--- src/rtl/fetch_decode.sv ---
// Fetch/decode stage: PC, imem request handshake, one-entry skid
// and registered MIPS-style field decode for the register file.
module fetch_decode #(
  parameter logic [31:0] PC_RESET = 32'h0000_0000
) (
  input  logic        clk,
  input  logic        reset_n,
  output logic        imem_req,
  output logic [31:0] imem_addr,
  input  logic [31:0] imem_rdata,
  input  logic        imem_valid,
  input  logic        stall,
  input  logic        branch_taken,
  input  logic [31:0] branch_target,
  output logic        dec_valid,
  output logic [31:0] dec_pc,
  output logic [31:0] dec_instr,
  output logic [5:0]  opcode,
  output logic [5:0]  funct,
  output logic [4:0]  rs_addr,
  output logic [4:0]  rt_addr,
  output logic [4:0]  dst_addr,
  output logic        rf_we,
  output logic [31:0] imm_ext
);

  typedef enum logic [1:0] {
    FETCH,
    HOLD,
    DISCARD
  } state_t;

  typedef struct packed {
    logic        valid;
    logic [31:0] pc;
    logic [31:0] instr;
    logic [4:0]  dst;
    logic        we;
    logic [31:0] imm;
  } dec_t;

  state_t      state_q, state_d;
  logic [31:0] pc_q, pc_d;
  logic [31:0] skid_q, skid_d;
  logic        req_q;
  dec_t        dec_q, dec_new;
  logic        load, bubble, accept;
  logic [31:0] load_word;
  logic [31:0] pc_inc;

  function automatic dec_t decode(
    input logic [31:0] ins,
    input logic [31:0] pc
  );
    dec_t       d;
    logic [5:0] op;
    op      = ins[31:26];
    d       = '0;
    d.valid = 1'b1;
    d.pc    = pc;
    d.instr = ins;
    d.imm   = {{16{ins[15]}}, ins[15:0]};
    unique case (1'b1)
      op == 6'h00: begin
        d.dst = ins[15:11];
        d.we  = ins[5:0] != 6'h08;
      end
      op inside {6'h08, 6'h09, 6'h0A, 6'h0C,
                 6'h0D, 6'h0F, 6'h23}: begin
        d.dst = ins[20:16];
        d.we  = 1'b1;
      end
      op == 6'h03: begin
        d.dst = 5'd31;
        d.we  = 1'b1;
      end
      default: ;
    endcase
    unique case (1'b1)
      op inside {6'h0C, 6'h0D}:
        d.imm = {16'h0, ins[15:0]};
      op == 6'h0F:
        d.imm = {ins[15:0], 16'h0};
      op inside {6'h02, 6'h03}:
        d.imm = {6'b0, ins[25:0]};
      default: ;
    endcase
    // r0 is hardwired, so never request a write to it
    if (d.dst == 5'd0) d.we = 1'b0;
    return d;
  endfunction

  assign pc_inc  = pc_q + 32'd4;
  assign accept  = req_q & imem_valid;
  assign dec_new = decode(load_word, pc_q);

  always_comb begin
    state_d   = state_q;
    pc_d      = pc_q;
    skid_d    = skid_q;
    load      = 1'b0;
    bubble    = 1'b0;
    load_word = imem_rdata;
    if (branch_taken) begin
      pc_d   = branch_target & 32'hFFFF_FFFC;
      skid_d = '0;
      bubble = 1'b1;
      unique case (state_q)
        // no request outstanding yet: nothing to drain
        FETCH:
          state_d = (accept || !req_q) ?
                    FETCH : DISCARD;
        HOLD:
          state_d = FETCH;
        DISCARD:
          state_d = imem_valid ?
                    FETCH : DISCARD;
        default:
          state_d = FETCH;
      endcase
    end else begin
      unique case (state_q)
        FETCH: begin
          if (accept && !stall) begin
            load = 1'b1;
            pc_d = pc_inc;
          end else if (accept) begin
            skid_d  = imem_rdata;
            state_d = HOLD;
          end else if (!stall) begin
            bubble = 1'b1;
          end
        end
        HOLD: begin
          if (!stall) begin
            load      = 1'b1;
            load_word = skid_q;
            pc_d      = pc_inc;
            state_d   = FETCH;
          end
        end
        DISCARD: begin
          if (imem_valid) state_d = FETCH;
        end
        default:
          state_d = FETCH;
      endcase
    end
  end

  always_ff @(posedge clk or negedge reset_n) begin
    if (!reset_n) begin
      state_q <= FETCH;
      pc_q    <= PC_RESET;
      skid_q  <= '0;
      req_q   <= 1'b0;
      dec_q   <= '0;
    end else begin
      state_q <= state_d;
      pc_q    <= pc_d;
      skid_q  <= skid_d;
      req_q   <= state_d == FETCH;
      if (load) begin
        dec_q <= dec_new;
      end else if (bubble) begin
        dec_q.valid <= 1'b0;
        dec_q.we    <= 1'b0;
      end
    end
  end

  assign imem_req  = req_q;
  assign imem_addr = pc_q;
  assign dec_valid = dec_q.valid;
  assign dec_pc    = dec_q.pc;
  assign dec_instr = dec_q.instr;
  assign opcode    = dec_q.instr[31:26];
  assign funct     = dec_q.instr[5:0];
  assign rs_addr   = dec_q.instr[25:21];
  assign rt_addr   = dec_q.instr[20:16];
  assign dst_addr  = dec_q.dst;
  assign rf_we     = dec_q.we;
  assign imm_ext   = dec_q.imm;

endmodule

--- config.mk ---
export PLATFORM = ihp-sg13g2
export DESIGN_NAME = fetch_decode
export DESIGN_NICKNAME = d
export VERILOG_FILES = /design/src/rtl/fetch_decode.sv
export SDC_FILE = /design/constraint.sdc
export NUM_CORES = 1
export LEC_CHECK = 0
export ABC_AREA = 1
export BUFFER_PORTS_ARGS = -buffer_cell sg13g2_buf_2
export CELL_PAD_IN_SITES_DETAIL_PLACEMENT = 1
export CELL_PAD_IN_SITES_GLOBAL_PLACEMENT = 1
export CORE_MARGIN = 20
export CORE_UTILIZATION = 42
export DETAILED_ROUTE_END_ITERATION = 10
export PLACE_DENSITY_LB_ADDON = 0.1
export SYNTH_ARGS = -nofsm -noshare
export SYNTH_HDL_FRONTEND = slang
export SYNTH_SLANG_ARGS = --single-unit
--- constraint.sdc ---
create_clock -name clk -period 2.9 [get_ports clk]
set_clock_uncertainty 0.2 [all_clocks]
set_input_delay 0.58 -clock clk [delete_from_list [all_inputs] [get_ports clk]]
set_output_delay 0.58 -clock clk [all_outputs]
set_load 0.005 [all_outputs]
--- ihp-sg13g2_excerpts/config.mk ---
# From ihp-sg13g2/config.mk (excerpt)
# The design's config.mk overrides what is set with ?=.
export DONT_USE_CELLS += \
sg13g2_lgcp_1 \
sg13g2_sighold \
sg13g2_slgcp_1 \
sg13g2_dfrbp_2
export IO_PLACER_V ?= Metal2
export IO_PLACER_H ?= Metal3
export CORE_MARGIN ?= 17.5
export PLACE_DENSITY ?= 0.65
export MIN_ROUTING_LAYER    ?= Metal2
export MAX_ROUTING_LAYER    ?= Metal5
--- ihp-sg13g2_excerpts/tech.lef ---
# From ihp-sg13g2/lef/sg13g2_tech.lef (excerpt)
LAYER Metal2
  TYPE ROUTING ;
  DIRECTION VERTICAL ;
  PITCH 0.48 ;
  WIDTH 0.20 ;
END Metal2
LAYER Metal3
  TYPE ROUTING ;
  DIRECTION HORIZONTAL ;
  PITCH 0.42 ;
  WIDTH 0.20 ;
END Metal3
LAYER Metal4
  TYPE ROUTING ;
  DIRECTION VERTICAL ;
  PITCH 0.48 ;
  WIDTH 0.20 ;
END Metal4
LAYER Metal5
  TYPE ROUTING ;
  DIRECTION HORIZONTAL ;
  PITCH 0.42 ;
  WIDTH 0.20 ;
END Metal5
# From ihp-sg13g2/lef/sg13g2_stdcell.lef (excerpt)
SITE CoreSite
  CLASS CORE ;
  SIZE 0.48 BY 3.78 ;
END CoreSite
--- ihp-sg13g2_excerpts/setRC.tcl ---
# From ihp-sg13g2/setRC.tcl (excerpt)
# kohm/um and pF/um, for estimates until the routed wires are extracted.
set_layer_rc -layer Metal2 -resistance 2.53519E-03 -capacitance 1.69121E-04
set_layer_rc -layer Metal3 -resistance 1.54329E-03 -capacitance 1.82832E-04
set_layer_rc -layer Metal4 -resistance 6.31424E-04 -capacitance 1.66454E-04
set_layer_rc -layer Metal5 -resistance 6.84051E-04 -capacitance 8.57431E-05
set_wire_rc -signal -resistance 2.07259E-03 -capacitance 1.73072E-04
set_wire_rc -clock -resistance 2.48603E-03 -capacitance 1.44812E-04
--- ihp-sg13g2_excerpts/cells.lib ---
/* Excerpt of the cell library that the flow read, with its values unchanged. Cells: for some kinds
   of gate, the type with the most instances after synthesis of the first run. It also covers part
   of the worst setup path after synthesis of the first run. Some of that path's arcs have their
   delay table, with only the index points near the path's slews and loads. Other cells, attributes
   and tables are omitted. */
/* ihp-sg13g2/lib/sg13g2_stdcell_typ_1p20V_25C.lib */
library (sg13g2_stdcell_typ_1p20V_25C) {
  delay_model : table_lookup;
  capacitive_load_unit (1,pf);
  leakage_power_unit : "1pW";
  time_unit : "1ns";
  voltage_unit : "1V";
  nom_temperature : 25;
  nom_voltage : 1.2;
  operating_conditions (sg13g2_stdcell_typ_1p20V_25C) {
    process : 1;
    temperature : 25;
    voltage : 1.2;
  }
  lu_table_template (TIMING_DELAY_7x7ds1) {
    variable_1 : input_net_transition;
    variable_2 : total_output_net_capacitance;
  }
  cell (sg13g2_buf_1) {
    area : 7.2576;
    cell_leakage_power : 110.317;
    pin (X) {
      direction : "output";
      function : "A";
    }
    pin (A) {
      direction : "input";
      capacitance : 0.00226339;
    }
  }
  cell (sg13g2_dfrbpq_1) {
    area : 48.9888;
    cell_leakage_power : 510.516;
    pin (Q) {
      direction : "output";
      function : "IQ";
      timing () {
        related_pin : "CLK";
        timing_sense : non_unate;
        timing_type : rising_edge;
        cell_rise (TIMING_DELAY_7x7ds1) {
          index_1 ("0.0186, 0.0966");
          index_2 ("0.001, 0.0234");
          values ( \
            "0.156312, 0.221556", \
            "0.193883, 0.259702" \
          );
        }
      }
    }
    pin (CLK) {
      direction : "input";
      capacitance : 0.00276968;
    }
    pin (D) {
      direction : "input";
      capacitance : 0.00141962;
    }
    pin (RESET_B) {
      direction : "input";
      capacitance : 0.00508666;
    }
    ff (IQ,IQN) {
      clear : "RESET_B'";
      clocked_on : "CLK";
      next_state : "D";
    }
  }
  cell (sg13g2_inv_1) {
    area : 5.4432;
    cell_leakage_power : 63.0032;
    pin (Y) {
      direction : "output";
      function : "!(A)";
    }
    pin (A) {
      direction : "input";
      capacitance : 0.00286745;
    }
  }
  cell (sg13g2_nand2_1) {
    area : 7.2576;
    cell_leakage_power : 81.2456;
    pin (Y) {
      direction : "output";
      function : "!(A*B)";
      timing () {
        related_pin : "A";
        timing_sense : negative_unate;
        timing_type : combinational;
        cell_rise (TIMING_DELAY_7x7ds1) {
          index_1 ("0.0186, 0.0966");
          index_2 ("0.001, 0.0234, 0.039");
          values ( \
            "0.022718, 0.0868603, 0.130096", \
            "0.0437056, 0.129513, 0.174291" \
          );
        }
      }
    }
    pin (A) {
      direction : "input";
      capacitance : 0.00288593;
    }
    pin (B) {
      direction : "input";
      capacitance : 0.00297812;
    }
  }
  cell (sg13g2_nand3_1) {
    area : 9.072;
    pin (Y) {
      direction : "output";
      function : "!(A*B*C)";
      timing () {
        related_pin : "A";
        timing_sense : negative_unate;
        timing_type : combinational;
        cell_fall (TIMING_DELAY_7x7ds1) {
          index_1 ("0.0186, 0.0966, 0.174");
          index_2 ("0.001, 0.0234");
          values ( \
            "0.0439296, 0.180243", \
            "0.0694206, 0.217081", \
            "0.0856332, 0.252329" \
          );
        }
      }
    }
    pin (A) {
      direction : "input";
      capacitance : 0.00287977;
    }
    pin (B) {
      direction : "input";
      capacitance : 0.00300949;
    }
    pin (C) {
      direction : "input";
      capacitance : 0.00297917;
    }
  }
  cell (sg13g2_nand4_1) {
    area : 10.8864;
    pin (Y) {
      direction : "output";
      function : "!(A*B*C*D)";
      timing () {
        related_pin : "A";
        timing_sense : negative_unate;
        timing_type : combinational;
        cell_fall (TIMING_DELAY_7x7ds1) {
          index_1 ("0.0966, 0.174, 0.3294");
          index_2 ("0.001, 0.0234");
          values ( \
            "0.0832838, 0.269501", \
            "0.101703, 0.302745", \
            "0.128065, 0.362824" \
          );
        }
      }
    }
    pin (A) {
      direction : "input";
      capacitance : 0.00287103;
    }
    pin (B) {
      direction : "input";
      capacitance : 0.00301034;
    }
    pin (C) {
      direction : "input";
      capacitance : 0.00302907;
    }
    pin (D) {
      direction : "input";
      capacitance : 0.00299934;
    }
  }
  cell (sg13g2_nor3_2) {
    area : 16.3296;
    pin (Y) {
      direction : "output";
      function : "!(A+B+C)";
      timing () {
        related_pin : "C";
        timing_sense : negative_unate;
        timing_type : combinational;
        cell_rise (TIMING_DELAY_7x7ds1) {
          index_1 ("0.0186, 0.0966, 0.174, 0.3294");
          index_2 ("0.001, 0.0468");
          values ( \
            "0.0462979, 0.253526", \
            "0.0695274, 0.282839", \
            "0.0837911, 0.313448", \
            "0.103388, 0.372808" \
          );
        }
      }
    }
    pin (A) {
      direction : "input";
      capacitance : 0.00575969;
    }
    pin (B) {
      direction : "input";
      capacitance : 0.0057518;
    }
    pin (C) {
      direction : "input";
      capacitance : 0.00557185;
    }
  }
  cell (sg13g2_o21ai_1) {
    area : 9.072;
    cell_leakage_power : 126.64;
    pin (Y) {
      direction : "output";
      function : "!((A1+A2)*B1)";
    }
    pin (A1) {
      direction : "input";
      capacitance : 0.00337155;
    }
    pin (A2) {
      direction : "input";
      capacitance : 0.0033406;
    }
    pin (B1) {
      direction : "input";
      capacitance : 0.00320963;
    }
  }
}
# == Word level (Yosys, flattened, before mapping) ==
# Cells that the tools add are included.
# totals
regBits,170
input_bits,69
n_memories,0
latchBits,0
word_cells,78
output_inout_bits,158
mem_bits_ro,0
mem_bits_rw,0
# op_classes
mux,34
add_sub_neg,1
n_div,0
order_cmp,0
n_bitwise,1
shifts,0
eq_ne,15
n_reduce_logical,17
n_mul,0
# op_table
op,count
two-way mux 32 bit,10
one-hot mux 32 bit (3 select lines),1
one-hot mux 32 bit (2 select lines),1
"equality test 6 x 4 -> 1 bit, second input constant",6
"adder 32 x 3 -> 32 bit, second input constant",1
one-hot mux 6 bit (3 select lines),1
two-way mux 2 bit,7
"equality test 6 x 2 -> 1 bit, second input constant",2
two-way mux 1 bit,11
nonzero test 2 bit,5
nonzero test 7 bit,1
"equality test 6 bit, second input constant",1
zero test 6 bit,1
"inequality test 3 bit, second input constant",2
"inequality test 6 x 4 -> 1 bit, second input constant",1
one-hot mux 2 bit (3 select lines),1
AND reduction 3 bit,2
zero test 5 bit,1
zero test 2 bit,2
one-hot mux 2 bit (2 select lines),1
nonzero test 3 bit,1
"equality test 2 x 1 -> 1 bit, second input constant",1
"equality test 2 bit, second input constant",1
zero test 1 bit,2
other kinds (5),5

# == Logic depth before layout (Yosys ltp) ==
# Gate-level depths: netlist of the first run.
# logic_depth
ltp_word,9
ltp_mapped,18
mapped_depth_nobuf,17

# == Worst setup path after synthesis of the first run ==
# No wires, ideal clock.
# synth_path
kind,register to register
from,reg pc_q[2] (netlist: imem_addr[2])
to,reg pc_q[31] (netlist: imem_addr[31])
required_time_ns,2.581
setup_ns,0.119
arrival_ns,2.296
stages_incl_launch_ff,18
n_path_buf,0
path_slack_ns,0.285
period_less_slack_ns,2.615
cell_sequence,dfrbpq_1 -> nand2_2 -> nor3_2 -> nand4_1 -> nor3_2 -> nand4_1 -> nor3_2 -> nand4_1 -> nor3_2 -> nand4_1 -> nor3_2 -> nand3_1 -> nor3_2 -> nand2_2 -> nand2_2 -> nand3_1 -> nand2_1 -> nand2_2
# synth_via
elab_chain_cells,4
word_cells_on_any_way,5
classes_between,add/sub: 1; mux: 4
# synth_rtl
item,line_no,text
from (decl),43,"logic [31:0] pc_q, pc_d;"
from (signal assigned),160,pc_q <= pc_d;
adder 32 x 3 -> 32 bit *,93,assign pc_inc = pc_q + 32'd4;
"two-way mux 32 bit, on equally long branches","135, 124",
one-hot mux 32 bit (2 select lines) *,122,unique case (state_q)
two-way mux 32 bit *,104,if (branch_taken) begin
# Every way passes the cells marked *; elsewhere a longest branch is shown, timed or not. The select of a mux whose other input is x is not followed.
# A chain may end at the register's enable or synchronous reset.

# == Worst setup path after layout of the first run ==
# layout_path
from,reg pc_q[3] (netlist: imem_addr[3])
to,reg pc_q[31] (netlist: imem_addr[31])
# The elaborated chain is that of the path after synthesis.

# == The excerpt's cells in the synthesized netlist of the first run ==
# synth_cell_usage
lib_cell,count,area_um2
dfrbpq_1,166,8132.1
nand2_1,113,820.1
o21ai_1,100,907.2
buf_1,97,704.0
inv_1,92,500.8
nand3_1,32,290.3
nor3_2,6,98.0
nand4_1,5,54.4
types not in the excerpt (22),261,2744.4
all cells,872,14251.3

# == Cell delays on the worst setup path before layout of the first run ==
# No wires, ideal clock.
# synth_launch
kind,register to register
launch_clock_arrival_ns,0.0000
# synth_arcs
lib_cell,arc,edge_in_out,input_transition_ns,load_cap_pF,cell_delay_ns,out_arrival_ns
dfrbpq_1,CLK -> Q,rise -> rise,0.0000,0.0171,0.1941,0.1941
nand2_2,A -> Y,rise -> fall,0.0789,0.0114,0.0704,0.2645
nor3_2,C -> Y,fall -> rise,0.0558,0.0109,0.1029,0.3674
nand4_1,A -> Y,rise -> fall,0.1086,0.0166,0.2172,0.5846
nor3_2,C -> Y,fall -> rise,0.2184,0.0058,0.1148,0.6994
nand4_1,A -> Y,rise -> fall,0.1019,0.0140,0.1932,0.8926
nor3_2,C -> Y,fall -> rise,0.1921,0.0106,0.1350,1.0275
nand4_1,A -> Y,rise -> fall,0.1252,0.0136,0.1981,1.2256
nor3_2,C -> Y,fall -> rise,0.1916,0.0140,0.1524,1.3780
nand4_1,A -> Y,rise -> fall,0.1446,0.0165,0.2302,1.6082
nor3_2,C -> Y,fall -> rise,0.2226,0.0111,0.1434,1.7515
nand3_1,A -> Y,rise -> fall,0.1326,0.0140,0.1677,1.9193
nor3_2,C -> Y,fall -> rise,0.1500,0.0115,0.1310,2.0502
nand2_2,A -> Y,rise -> fall,0.1249,0.0084,0.0740,2.1242
nand2_2,A -> Y,fall -> rise,0.0552,0.0029,0.0324,2.1566
nand3_1,A -> Y,rise -> fall,0.0256,0.0028,0.0575,2.2141
nand2_1,A -> Y,fall -> rise,0.0511,0.0057,0.0468,2.2609
nand2_2,A -> Y,rise -> fall,0.0437,0.0014,0.0355,2.2964
# synth_path_end
arrival_ns,2.2964
required_time_ns,2.5814
path_slack_ns,0.2850

==> results of run 1 <==
sequential cells by signal, summed over array words and instances (netlist names), 2 cells and up:
name,flops
dst_addr,5
skid_q,32
imm_ext,32
dec_instr,32
state_q,2
dec_pc,30
imem_addr,30
per-stage QoR:
step | util [%] | instance area, sq um | TNS, ns | setup WS [ns] | std cells
CTS | 53.3 | 17800 | 0 | 0.0814 | 1145
global placement | 48.7 | 16200 | 0 | 0.144 | 1090
detailed placement | 48.7 | 16200 | 0 | 0.0931 | 1090
finish | 53.4 | 17800 | 0 | 0.232 | 1149
floorplan | - | 14300 | 0 | 0.285 | 875
global route | 53.4 | 17800 | -0.0355 | -0.0355 | 1149
worst register-to-register path, stage delays in order, from the launching register on:
cell and delay (ns):
dfrbpq_1 0.22, nand2_2 0.09, nor3_2 0.11, nand4_1 0.16
nor3_2 0.15, nand4_1 0.13, buf_2 0.11, nor3_2 0.12
nand4_1 0.22, nor3_2 0.13, nand4_1 0.16, nor3_2 0.16
nand3_1 0.16, nor3_2 0.14, nand2_2 0.08, nand2_2 0.04
nand3_1 0.07, nand2_1 0.05, nand2_2 0.04
cell usage in the layout, fill, tap and decap left out:
| master | Yosys | final |
|---|---|---|
| buf_2 | 0 | 231 |
| dfrbpq_1 | 166 | 166 |
| nand2_1 | 113 | 113 |
| o21ai_1 | 100 | 100 |
| inv_1 | 92 | 98 |
| buf_1 | 97 | 88 |
| nor2_1 | 79 | 79 |
| a21oi_1 | 55 | 55 |
| buf_8 | 1 | 34 |
| nand3_1 | 32 | 32 |
| mux2_1 | 28 | 28 |
| a21o_1 | 28 | 28 |
| a22oi_1 | 22 | 22 |
| buf_16 | 0 | 16 |
| nor3_1 | 10 | 10 |
| nand2b_1 | 7 | 7 |
| xnor2_1 | 7 | 7 |
| nor3_2 | 6 | 6 |
| nand4_1 | 5 | 5 |
| nand3b_1 | 4 | 4 |
| a221oi_1 | 4 | 4 |
| nand2_2 | 4 | 4 |
| tielo | 1 | 4 |
| nor2b_1 | 2 | 2 |
| xor2_1 | 2 | 2 |
| and3_1 | 1 | 1 |
| inv_2 | 1 | 1 |
| and2_1 | 1 | 1 |
| nor4_1 | 1 | 1 |
cell families after synthesis:
kind of cell,count (synthesis)
other,1
buffers and inverters,194
DFF,166
muxes,28
AOI/OAI and AO/OA,209
xor gates and xnor gates,9
and+or+nand+nor,265
report_power, final:
group / switching [mW] / internal (mW)
sequential: 0.208 / 3.74
clock: 0.752 / 1.64
combinational: 0.474 / 0.521
total: 1.43 / 5.90
path summary, 6_finish.rpt:
kind                                 end  slack, ns  cells past startpoint
max in group asynchronous     skid_q[31]       1.50                      4
min reg2reg                   imm_ext[6]       0.09                      2
max reg2reg                imem_addr[31]       0.23                     18
min in group asynchronous  imem_addr[16]       0.26                      1
max                        imem_addr[31]       0.23                     18
min                           imm_ext[6]       0.09                      2
layout make-up:
type | instances | share of cell area, %
tie cells | 4 | 0.163
clock inverters | 6 | 0.184
multi-input cells | 511 | 27.2
flip-flops and latches | 166 | 45.7
clock buffers | 49 | 8.45
repair buffers | 320 | 15.5
inverters | 93 | 2.85
per-layer routing:
| metal | vias to the layer above | wire length [microns] |
|---|---|---|
| Metal2 | 3057 | 19200 |
| Metal3 | 69 | 15400 |
| Metal5 | - | 0 |
| Metal4 | 0 | 447 |
| Metal1 | 3498 | - |
==> results.md, run 1 <==
* CTS tree: done
* Final hold slack at 0.0864 ns
* HPWL after detailed placement at 27,900 microns
* Crit path launch: imem_addr[3]
* Global Route Usage Sum at 9.14%
* Max H-tree Level at 5
* CTS Buf Count at 49
* Initial DRC Count at 229
* HP Start: imm_ext[6]
* Die area at 50,300 sq um
* Clk root buf: buf_8
* Ports at 227
* Share of cells above drive strength 1 at 25.4%
* GR Util Metal4 at 0.0174%
* Syn avg cell area at 16.3 sq um
* Crit-path max cell delay at 0.22 ns
* Die Wd at 224 microns
* # DRC at 0
* Worst-Margin Slew at 0.369 ns
* Max-slew violations at 0
* FF/Latch Area at 8130 sq um
* Routing usage on Metal2 at 23.1%
* Critical Path, Cell by Cell: nand2_2, nor3_2, nand4_1, nor3_2, nand4_1, buf_2, nor3_2, nand4_1, nor3_2, nand4_1, nor3_2, nand3_1, nor3_2, nand2_2, nand2_2, nand3_1, nand2_1, nand2_2
* Peak supply drop at 10,600 uV
* Antenna diodes at 0
* Largest net degree at the start of global routing at 17
* Largest cells by area after synthesis: dfrbpq_1, o21ai_1, nand2_1
* Failing checks: fanout limit
* Synth Warn # at 1
* Static Leak at 984 nW
* Tapcell Cnt at 0
* Max-fanout violation count at 1
* Sequential fraction of the synthesis area at 57.1%
* Most common cell in the netlist: dfrbpq_1
* Synth cell types at 30
* Antenna violations before repair at 0
* Post-synth top area share at 57.1%
* Metal3 Usage GRT at 14.4%
* Initial core utilization at 42.7%
* Maxcap violations at 0
* Synth Instances at 872
* Routed vias/inst at 5.77
* Simple-Gate Fraction of Synth Area at 15.0%
* Rel. slew slack at 85.3%
* Post-route antenna net violation count at 0
* Clock Latency Late Sink at 0.37 ns
* Status: complete, but fails checks
* Core Box Area at 33,400 sq um
* Area grow syn2layout at 24.9%
* Pre-antenna DRT Iters at 5
* CTS resizes at 0
* Rows at 48
* Clock-pin slew on the worst setup and hold paths at 0.03 ns
* Final Critical Period at 2.67 ns
* Pwr dens at 412 nW/um^2
* Reg-to-reg critical path startpoint: imem_addr[3]
* CP top delay family: simple AND/OR/NAND/NOR gates
* CP endpoint kind: flip-flop
* IO buf count at 220
* Final setup viols at 0
* Commonest cells post-synth: dfrbpq_1, nand2_1, o21ai_1, buf_1, inv_1
* Wire per inst at 30.5 microns
* Synth Flop Type: dfrbpq_1
* Total gr overflow at 0
* Setup Buffers After CTS at 0
* Number of clock sinks at 166
* Hold Buf Count CTS at 0
* Die height at 224 microns
* Vias in the first global route at 7,417
* Xor/xnor cell area share of the yosys netlist at 0.917%
* Critical Path RT at 2.95 ns
* Post-synth top area cell: dfrbpq_1
* Hold Fails Final Rpt at 0
* Seq cells post-synth at 166
* Synthesized area at 14,300 sq um
* Arrival @ worst endpoint at 2.72 ns
* GPL Wtd Cong at 0.576
* Via count at 6,624
* Critical path peak fanout at 4
* Slowest-stage cell, CP: dfrbpq_1
* Period utilization at 92.0%
* FILL cells at 2,242
* Final nets at 1,214
* Clock Tree Buf Depth at 3
* GR peak layer: Metal2
* Max Fclk at 0.375 GHz
* Global-route wire length before repair at 52,700 microns
* Startpoint Class: flip-flop
* Compound-Gate Fraction of Synth Area at 14.4%
* Worst Hold Class: reg -> reg
* DRT Wirelength at 35,000 microns
* Main combinational cell family by area after synthesis: simple AND/OR/NAND/NOR gates
* Mux cell area share after synthesis at 3.56%
* Top cell by count, worst path: nor3_2
* Area of the multi-input gates at 4830 sq um
* Buf/Inv on CP at 1
* CP Class: reg -> reg
* Total chip power at 7.34 mW
Note: power is estimated with default switching activity, not from simulation.
==> run 2: changes to the inputs <==
ABC_AREA = default   (was 1)
CORE_UTILIZATION = 38   (was 42)
clock period = 2.3 ns   (was 2.9 ns; I/O delays follow)
==> results.md, run 2 <==
* GR Util Metal4 at 0%
* Period utilization at 85.8%
* Max H-tree Level at 5
* Hold endpoint: state_q[1]
* Synth Warn # at 1
* Global Route Usage Sum at 8.79%
* Post-synth top area cell: dfrbpq_1
* Rows at 50
* Setup TNS at 0 ns
* Clock Latency Late Sink at 0.37 ns
* Worst-Margin Slew at 0.432 ns
* Status: complete, but fails checks
* Clock-pin slew on the worst setup and hold paths at 0.03 ns
* Reg-to-reg critical path startpoint: imem_addr[5]
* Startpoint Class: flip-flop
* Clock Tree Buf Depth at 3
* Antenna violations before repair at 0
* Synth Instances at 787
* Pwr dens at 522 nW/um^2
* Critical path peak fanout at 7
* CTS resizes at 0
* Worst Hold Class: in -> reg
* Routed vias/inst at 6.10
* Antenna diodes at 0
* Metal3 Usage GRT at 13.9%
* Hold Fails Final Rpt at 0
* Ports at 227
* Peak supply drop at 8640 uV
* Die height at 234 microns
* CTS Buf Count at 49
* Hold Buf Count CTS at 0
* GPL Wtd Cong at 0.585
* Largest cells by area after synthesis: dfrbpq_1, mux2_1, buf_1
* Rel. slew slack at 82.8%
* Final nets at 1,125
* Most frequent cells in the layout: buf_2, dfrbpq_1, nand2_1
* Synth cell types at 30
* Post-synth top area share at 57.0%
* Synthesized area at 14,300 sq um
* Commonest cells post-synth: dfrbpq_1, buf_1, nand2_1, mux2_1, o21ai_1
* Min-Delay Path Depth at 2
* IO buf count at 220
* Worst Reg-to-Reg Cells at 7
* Routing usage on Metal2 at 22.2%
* RSZ-0062 raised after global routing: no
* CP Class: reg -> reg
* Reg2Reg Capture Point: imem_addr[26]
* Total gr overflow at 0
* Share of cells above drive strength 1 at 26.8%
* Largest net degree at the start of global routing at 17
* Final hold slack at 0.0450 ns
* Max Fclk at 0.507 GHz
* R2r setup slk at 0.33 ns
* Max-slew violations at 0
* Die area at 54,700 sq um
* Final setup viols at 0
* Tapcell Cnt at 0
* CTS tree: done
* Maxcap violations at 0
* Vias in the first global route at 7,047
* Wire per inst at 34.7 microns
* HPWL after detailed placement at 29,700 microns
* Critical Path RT at 2.33 ns
* Final Critical Period at 1.97 ns
* HP Start: imem_valid
* Clk root buf: buf_8
* Die Wd at 234 microns
* Pre-antenna DRT Iters at 4
* Synth Flop Type: dfrbpq_1
* Max-fanout violation count at 1
* DRT Wirelength at 36,800 microns
* Initial DRC Count at 313
* Arrival @ worst endpoint at 2.01 ns
* Number of clock sinks at 166
* CP endpoint kind: flip-flop
* Static Leak at 1200 nW
* Failing checks: fanout limit
* Area grow syn2layout at 24.7%
* # DRC at 0
* Commonest non-fill, non-tap cell in the layout: buf_2
* Setup Buffers After CTS at 0
* Post-route antenna net violation count at 0
* Global-route wire length before repair at 54,200 microns
* GR peak layer: Metal2
* Sequential fraction of the synthesis area at 57.0%
* Initial core utilization at 39.1%
* Syn avg cell area at 18.1 sq um
* Core Box Area at 36,600 sq um
* Seq cells post-synth at 166
* Most common cell in the netlist: dfrbpq_1
* Via count at 6,464
## run 2: worst max path at each step
| stage | slack, ns | to | cells after the start | startpoint |
|---|---|---|---|---|
| after global routing | 0.20 | imem_addr[26] | 7 | imem_addr[5] |
| after floorplan | 0.51 | rf_we | 10 | stall |
| after global placement | 0.20 | imm_ext[25] | 9 | stall |
| after CTS | 0.29 | imem_addr[26] | 7 | imem_addr[5] |
| after detailed placement | 0.12 | dst_addr[2] | 8 | stall |
| final | 0.33 | imem_addr[26] | 7 | imem_addr[5] |
## run 2: worst max-delay path: stages (launching register included)
cell and delay, ns:
dfrbpq_1 0.27, and4_1 0.21, nand4_1 0.27, nor4_2 0.44, buf_1 0.16, nand2_1 0.06
xor2_1 0.11, o21ai_1 0.11
## run 2: metal layers
metal	up-vias	routed length, microns
Metal5	-	0
Metal4	0	461
Metal3	92	16400
Metal2	3066	19900
Metal1	3306	-
## run 2: final cells by class
class	instances	area (sq um)
inverters	70	381
repair buffers	320	2780
multi-input cells	445	4960
clock buffers	49	1500
flip-flops and latches	166	8130
tie cells	4	29.0
fillers	2406	18700
clock inverters	6	32.7
## run 2: per-stage QoR
step / util (%) / cell area (sq um) / cells / total power [mW] / setup WS, ns
6_report: 48.7 / 17800 / 1060 / 9.30 / 0.326
2_1_floorplan: - / 14300 / 790 / 5.48 / 0.511
5_1_grt: 48.7 / 17800 / 1060 / 9.67 / 0.201
3_3_place_gp: 44.5 / 16300 / 1005 / 6.28 / 0.202
3_5_place_dp: 44.5 / 16300 / 1005 / 6.33 / 0.119
4_1_cts: 48.7 / 17800 / 1060 / 9.38 / 0.289
## run 2: cells by family (layout without fill, tap and decap cells)
kind of cell | Yosys count | after routing | share of synthesized area, %
AOI/OAI and AO/OA | 155 | 155 | 10.9
xor gates and xnor gates | 30 | 30 | 3.05
buffers and inverters | 175 | 445 | 8.31
DFF | 166 | 166 | 57.0
muxes | 76 | 76 | 9.66
other | 1 | 4 | 0.0508
and+or+nand+nor | 184 | 184 | 11.1
## run 2: power breakdown
group	total, mW	internal [mW]	switching (mW)
Combinational	1.26	0.680	0.576
Sequential	5.01	4.72	0.292
Clock	3.03	2.07	0.956
